<file path="config.mk">
export PLATFORM = asap7
export DESIGN_NAME = ft_alu_seq
export DESIGN_NICKNAME = d
export VERILOG_FILES = /design/src/rtl/ft_alu_seq.sv
export SDC_FILE = /design/constraint.sdc
export NUM_CORES = 1
export LEC_CHECK = 0
export BUFFER_PORTS_ARGS = -buffer_cell BUFx2_ASAP7_75t_R
export CORE_MARGIN = 1.5
export CORE_UTILIZATION = 30
export CORNER = BC
export CTS_BUF_LIST = BUFx8_ASAP7_75t_R
export DETAILED_ROUTE_END_ITERATION = 8
export PLACE_DENSITY = 0.53
export SETUP_SLACK_MARGIN = 20.0
export SLEW_MARGIN = 20
export SYNTH_ARGS = -nofsm -noshare
export SYNTH_HDL_FRONTEND = slang
export SYNTH_SLANG_ARGS = --single-unit
export TNS_END_PERCENT = 100
</file>
<file path="constraint.sdc">
# times in ps, capacitances in fF
create_clock -name clk -period 230 [get_ports clk]
set_input_delay 23 -clock clk [delete_from_list [all_inputs] [get_ports clk]]
set_output_delay 23 -clock clk [all_outputs]
set_load 0.5 [all_outputs]
</file>
<file path="src/rtl/ft_alu_seq.sv">
// Fault-tolerant sequencer around an external dual-rail ALU: it latches the operands, lets them settle,
// cross-checks both result rails and re-executes on mismatch, up to MAX_RETRY times.
module ft_alu_seq #(
    parameter int SETTLE    = 1,
    parameter int MAX_RETRY = 2
) (
    input  logic       clk,
    input  logic       rst_n,
    input  logic       req_valid,
    output logic       req_ready,
    input  logic [2:0] req_a,
    input  logic [2:0] req_b,
    input  logic       req_par,
    input  logic [2:0] req_op,
    output logic [2:0] alu_a,
    output logic [2:0] alu_b,
    output logic       alu_par,
    output logic [2:0] alu_c,
    input  logic [2:0] alu_x,
    input  logic       alu_xc,
    input  logic [1:0] alu_xe,
    input  logic [2:0] alu_y,
    input  logic       alu_yc,
    input  logic [1:0] alu_ye,
    output logic       rsp_valid,
    input  logic       rsp_ready,
    output logic [2:0] rsp_sum,
    output logic       rsp_cout,
    output logic [1:0] rsp_status,
    output logic [7:0] err_cnt
);

    typedef enum logic [1:0] {
        IDLE  = 2'd0,
        DRIVE = 2'd1,
        CHECK = 2'd2,
        RESP  = 2'd3
    } state_t;

    localparam logic [3:0] SETTLE_LOAD = 4'(SETTLE - 1);
    localparam logic [2:0] RETRY_LIMIT = 3'(MAX_RETRY);

    localparam logic [1:0] ST_OK    = 2'b00;
    localparam logic [1:0] ST_RETRY = 2'b01;
    localparam logic [1:0] ST_INPUT = 2'b10;
    localparam logic [1:0] ST_HARD  = 2'b11;

    state_t     state_q, state_d;
    logic [3:0] settle_q, settle_d;
    logic [2:0] retry_q, retry_d;
    logic [7:0] err_cnt_q, err_cnt_d;
    logic [2:0] alu_a_q, alu_a_d;
    logic [2:0] alu_b_q, alu_b_d;
    logic       alu_par_q, alu_par_d;
    logic [2:0] alu_c_q, alu_c_d;
    logic [2:0] rsp_sum_q, rsp_sum_d;
    logic       rsp_cout_q, rsp_cout_d;
    logic [1:0] rsp_status_q, rsp_status_d;

    logic       op_onehot;
    logic       in_ok;
    logic       chk_pass;
    logic [7:0] err_inc;

    always_comb begin
        op_onehot = (req_op == 3'b001) || (req_op == 3'b010) || (req_op == 3'b100);
        // Odd parity across both operands and the parity bit marks a clean transfer.
        in_ok     = op_onehot && (^{req_a, req_b, req_par});
        chk_pass  = (alu_xe == 2'b10) && (alu_ye == 2'b10) &&
                    ({alu_xc, alu_x} == {alu_yc, alu_y});
        err_inc   = (err_cnt_q == 8'hFF) ? err_cnt_q : err_cnt_q + 8'd1;
    end

    always_comb begin
        state_d      = state_q;
        settle_d     = settle_q;
        retry_d      = retry_q;
        err_cnt_d    = err_cnt_q;
        alu_a_d      = alu_a_q;
        alu_b_d      = alu_b_q;
        alu_par_d    = alu_par_q;
        alu_c_d      = alu_c_q;
        rsp_sum_d    = rsp_sum_q;
        rsp_cout_d   = rsp_cout_q;
        rsp_status_d = rsp_status_q;

        unique case (state_q)
            IDLE: begin
                alu_c_d = 3'b000;
                if (req_valid) begin
                    alu_a_d   = req_a;
                    alu_b_d   = req_b;
                    alu_par_d = req_par;
                    retry_d   = 3'd0;
                    if (in_ok) begin
                        alu_c_d  = req_op;
                        settle_d = SETTLE_LOAD;
                        state_d  = DRIVE;
                    end else begin
                        rsp_sum_d    = 3'd0;
                        rsp_cout_d   = 1'b0;
                        rsp_status_d = ST_INPUT;
                        state_d      = RESP;
                    end
                end
            end
            DRIVE: begin
                if (settle_q == 4'd0) begin
                    state_d = CHECK;
                end else begin
                    settle_d = settle_q - 4'd1;
                end
            end
            CHECK: begin
                if (chk_pass) begin
                    rsp_sum_d    = alu_x;
                    rsp_cout_d   = alu_xc;
                    rsp_status_d = (retry_q == 3'd0) ? ST_OK : ST_RETRY;
                    state_d      = RESP;
                end else begin
                    err_cnt_d = err_inc;
                    if (retry_q < RETRY_LIMIT) begin
                        retry_d  = retry_q + 3'd1;
                        settle_d = SETTLE_LOAD;
                        state_d  = DRIVE;
                    end else begin
                        rsp_sum_d    = alu_x;
                        rsp_cout_d   = alu_xc;
                        rsp_status_d = ST_HARD;
                        state_d      = RESP;
                    end
                end
            end
            RESP: begin
                if (rsp_ready) begin
                    alu_c_d = 3'b000;
                    state_d = IDLE;
                end
            end
            default: state_d = IDLE;
        endcase
    end

    always_ff @(posedge clk) begin
        if (!rst_n) begin
            state_q      <= IDLE;
            settle_q     <= 4'd0;
            retry_q      <= 3'd0;
            err_cnt_q    <= 8'd0;
            alu_a_q      <= 3'd0;
            alu_b_q      <= 3'd0;
            alu_par_q    <= 1'b0;
            alu_c_q      <= 3'b000;
            rsp_sum_q    <= 3'd0;
            rsp_cout_q   <= 1'b0;
            rsp_status_q <= 2'b00;
        end else begin
            state_q      <= state_d;
            settle_q     <= settle_d;
            retry_q      <= retry_d;
            err_cnt_q    <= err_cnt_d;
            alu_a_q      <= alu_a_d;
            alu_b_q      <= alu_b_d;
            alu_par_q    <= alu_par_d;
            alu_c_q      <= alu_c_d;
            rsp_sum_q    <= rsp_sum_d;
            rsp_cout_q   <= rsp_cout_d;
            rsp_status_q <= rsp_status_d;
        end
    end

    assign req_ready  = (state_q == IDLE);
    assign rsp_valid  = (state_q == RESP);
    assign alu_a      = alu_a_q;
    assign alu_b      = alu_b_q;
    assign alu_par    = alu_par_q;
    assign alu_c      = alu_c_q;
    assign rsp_sum    = rsp_sum_q;
    assign rsp_cout   = rsp_cout_q;
    assign rsp_status = rsp_status_q;
    assign err_cnt    = err_cnt_q;

endmodule

</file>
# == Word level (Yosys, flattened, before mapping) ==
# Index checks and enable logic that the tools add are counted.
# Widths: inputs -> output; s select.
# totals
elab_cells,92
latchBits,0
mem_bits_ro,0
ram_bits,0
reg_bits,33
output_inout_bits,26
memories,0
# op_classes
multipliers,0
n_bitwise,2
order_cmp,1
div,0
eq_ne,19
mux,37
add_sub_neg,3
shift,0
n_reduce_logical,19
# ops
op,count
$mux 3,10
$mux 2,10
$mux 4,5
$pmux 3 s2,3
$ne 2x2->1 const B,6
$pmux 4 s3,1
$add 8x1->8 const B,1
$eq 2x2->1 const B,4
$eq 8x8->1 const B,1
$pmux 2 s4,1
$reduce_and 4->1,2
$reduce_xor 7->1,1
$reduce_and 3->1,2
$reduce_and 6->1,1
$mux 1,5
$eq 4x4->1,1
$logic_not 4->1,1
$ne 2x1->1 const B,2
$pmux 2 s2,1
$reduce_and 2->1,2
$reduce_bool 2->1,2
$sub 4x1->4 const B,1
$add 3x1->3 const B,1
$eq 3x1->1 const B,1
other kinds (12),16

# == Longest topological paths before layout ==
# logic_depth
depth_word,7
ltp_mapped,8
depth_no_buf,6

# == Worst setup path after synthesis ==
# No wires, ideal clock.
# synth_path
kind,register to register
startpoint,register err_cnt_q[1] (netlist: err_cnt[1])
endpoint,register err_cnt_q[4] (netlist: err_cnt[4])
setup_ps,14.9
stages_incl_launch_ff,8
slack_ps,38.2
synth_period_minus_slack_ps,191.8
arrival_ps,176.8
required_ps,215.1
cell_sequence,DFFHQNx1 -> OR4x1 -> OR3x1 -> OA211x2 -> BUFx6f -> AND3x2 -> XNOR2x1 -> AND2x4
# synth_between
elab_chain_len,3
word_cells_on_any_way,4
# synth_rtl
item,line_no,rtl
"start, declared",51,"logic [7:0] err_cnt_q, err_cnt_d;"
"start signal, assigned",161,err_cnt_q <= err_cnt_d;
"parallel branches: the longest is 3 deep, another holds $add 8x1->8",--,
# Several ways; the timed one is not identified.
# A chain may end at the register's enable or synchronous reset.

# == Worst setup path after layout ==
# layout_path
startpoint,register err_cnt_q[1] (netlist: err_cnt[1])
endpoint,register err_cnt_q[2] (netlist: err_cnt[2])
# Same word-level chain as after synthesis.

==> out/qor.tcl <==
set qor(synth-async-reset-ratio_pct) 0
set qor(drt_pass1_iterations) 4
set qor(synthesis_stage_register_bit_count) 33
set qor(min_tclk_post_route_ps) 189
set qor(max_slew_margin_pct) 82.9
set qor(min-delay-path-class) {in -> reg}
set qor(total_power_uw) 665
set qor(floorplan.initialDensity_pct) 30.8
set qor(cts.htree.levels) 2
set qor(netlist_area_before_placement_um2) 26.2
set qor(core_region_area_um2) 85.3
set qor(clock_tree.buffer_depth) 2
set qor(synth.top_cell.area_share_pct) 36.7
set qor(outcome) {completed}
set qor(multi_input_area_um2) 14.2
set qor(fin_nets) 292
set qor(required_ps) 263
set qor(first_global_vias) 1842
set qor(grt_remaining_overflow) 0
set qor(route.top_layer_used) {M5}
set qor(drc_errors) 0
set qor(die_height_um) 12.4
set qor(rsz0062_at_grt) {no}
set qor(critical_path.max_fanout) 7
set qor(worst_skew_pair.late_latency_ps) 36
set qor(worst_path_max_delay_cell) {DFFHQNx1_ASAP7_75t_R}
set qor(core.rowCount) 34
set qor(die_width_um) 12.4
set qor(grt_first_pass_wirelength_um) 846
set qor(floorplan.io_pins) 52
set qor(globalRouteTotalUtil_pct) 4.33
set qor(leakage_nw) 21.6
set qor(area_growth_syn_to_layout_pct) 25.5
set qor(detail-route-antenna-nets) 0
set qor(gp_congestion) 0.515
set qor(routed_wirelength_um) 534
set qor(endpoint_kind) {flip-flop}
set qor(final_layout_size_suffix_gt1_share_pct) 51.7
set qor(critical_path_arrival_ps) 222
set qor(tritoncts.num_buffers) 5
set qor(worst_path_cell_chain) {OR4x1 -> OR3x1 -> OA211x2 -> AND3x2 -> XNOR2x1 -> AND2x4}
set qor(synth_sequential_area_ratio_pct) 36.7
set qor(clkSlewWorstSetupHoldPaths_ps) 11
set qor(antenna_cells_inserted) 0
set qor(wl_m2_um) 230
set qor(avgRoutedWirePerCell_um) 1.59
set qor(slew_viol_final) 0
set qor(dr.first_iter.drc_count) 27
set qor(netlist_top_cells_area) {DFFHQNx1_ASAP7_75t_R, OA21x2_ASAP7_75t_R, INVx1_ASAP7_75t_R, AND3x1_ASAP7_75t_R, OA211x2_ASAP7_75t_R}
set qor(cts.sink_count) 33
set qor(postSynth.topFlopCell) {DFFHQNx1_ASAP7_75t_R}
set qor(route.vias.total) 1875
set qor(fp.dieArea_um2) 153
set qor(postCtsSetupRepairBufs) 0
set qor(synth.lib_cells_used.distinct) 33
set qor(worstSetupStartpointType) {flip-flop}
set qor(worstMarginPinSlew_ps) 54.8
set qor(path_class) {reg -> reg}
set qor(ctsRootBufferMaster) {BUFx8_ASAP7_75t_R}
set qor(placement.io_buffers) 51
set qor(power.density_mw_per_mm2) 20200
set qor(cts_tree) {done}
set qor(routed-wl-m3_um) 217
set qor(synthMostInstantiatedCell) {INVx1_ASAP7_75t_R}
set qor(wl_m4_um) 68
set qor(synthCells) 211
set qor(setup-tns-final_ps) 0
set qor(final-setup-viol-count) 0
set qor(pin_count_of_the_biggest_net_entering_global_routing) 21
set qor(synth.avg_cell_area_um2) 0.124
set qor(layout.area.seq_um2) 9.62
set qor(hpwlAfterDp_um) 421
set qor(fmax_ghz) 5.30
set qor(post_syn_nets) 237
set qor(fin_crit_sh_pct) 82.1
set qor(synthDominantAreaCellType) {DFFHQNx1_ASAP7_75t_R}
set qor(irDropWorstVdd_mv) 4.64
set qor(post_drt_via_cell_ratio) 5.60
set qor(final.fill_count) 444
set qor(post_synth_most_frequent_cells) {INVx1_ASAP7_75t_R, DFFHQNx1_ASAP7_75t_R, OA21x2_ASAP7_75t_R}
set qor(number_of_warnings_issued_by_yosys) 1
set qor(cp_slowest_stage_delay_ps) 47
set qor(cts_resized) 0
set qor(finalClockSkew_ps) 1.67
set qor(hold_viol) 0
set qor(postCtsHoldBufs) 0
set qor(number_of_maximum_capacitance_constraint_violations) 0
-- cell type report --
type	instances	area share [%]
sequential	33	29.2
clock buffer	7	3.72
multi-input combinational	132	43.2
tap	68	6.02
timing repair buffer	55	12.4
inverter	39	5.31
clock inverter	1	0.177
-- metal layers --
layer	up-vias	track usage, %
M2	955	9.41
M4	21	3.13
M3	100	7.53
M1	799	-
M6	0	0
M7	-	0
M5	0	1.36
-- path summary, 6_finish.rpt --
kind	startpoint	endpoint	slack [ps]	cells after the start
min reg2reg	retry_q[2]	retry_q[2]	42	2
max	err_cnt[1]	err_cnt[2]	41	6
min	req_a[0]	alu_a[0]	9	2
max reg2reg	err_cnt[1]	err_cnt[2]	41	6
-- through the flow --
stage | util (%) | std cells | instance area, um^2 | hold WS, ps | worst slack (ps)
6_report | 38.6 | 335 | 32.9 | 9.32 | 41.2
5_1_grt | 38.6 | 335 | 32.9 | 8.35 | 36.5
4_1_cts | 38.6 | 335 | 32.9 | 8.73 | 40.8
3_5_place_dp | 37.1 | 327 | 31.6 | 41.7 | 36.2
3_3_place_gp | 37.1 | 327 | 31.6 | 41.3 | 37.3
2_1_floorplan | - | 211 | 26.2 | 34.1 | 38.2
-- critical path, delay by kind of cell, from the launching register on --
family           cells  cell delay (ps)
XOR/XNOR             1               15
AO/OA/AOI/OAI        1               35
flip-flops           1               47
AND/OR/NAND/NOR      4               88
-- power by group --
part           switching [mW]  internal [mW]
clock network          0.0807          0.138
logic                  0.0875         0.0993
registers              0.0134          0.246
total                   0.182          0.484
-- flip-flops by register name, summed over array words and instances, names as in the netlist --
name and cells:
err_cnt 8, settle_q 4, alu_a 3, alu_b 3
alu_c 3, retry_q 3, rsp_sum 3, rsp_status 2
state_q 2, alu_par 1, rsp_cout 1
-- kinds of logic after synthesis --
kind of cell / after synthesis / share of synthesized area (%)
simple gates: 71 / 25.3
buf+inv: 46 / 9.12
compound gates: 45 / 19.0
flops: 33 / 36.7
xor+xnor: 16 / 9.89
-- layout by cell type (no fill, tap or decap), drive strengths merged --
| cell type | n |
|---|---|
| OA211 | 10 |
| OA21 | 20 |
| AOI22 | 2 |
| OR3 | 6 |
| OAI21 | 3 |
| OR4 | 2 |
| XOR2 | 7 |
| AO21 | 3 |
| AO22 | 1 |
| AND2 | 16 |
| BUF | 62 |
| NAND2 | 4 |
| AO32 | 2 |
| AND3 | 16 |
| AOI21 | 3 |
| OR5 | 2 |
| DFFHQN | 33 |
| NOR2 | 13 |
| AND4 | 3 |
| OR2 | 8 |
| INV | 40 |
| OA33 | 1 |
| XNOR2 | 9 |
| AND5 | 1 |
Power figures use the tool's default switching activity.
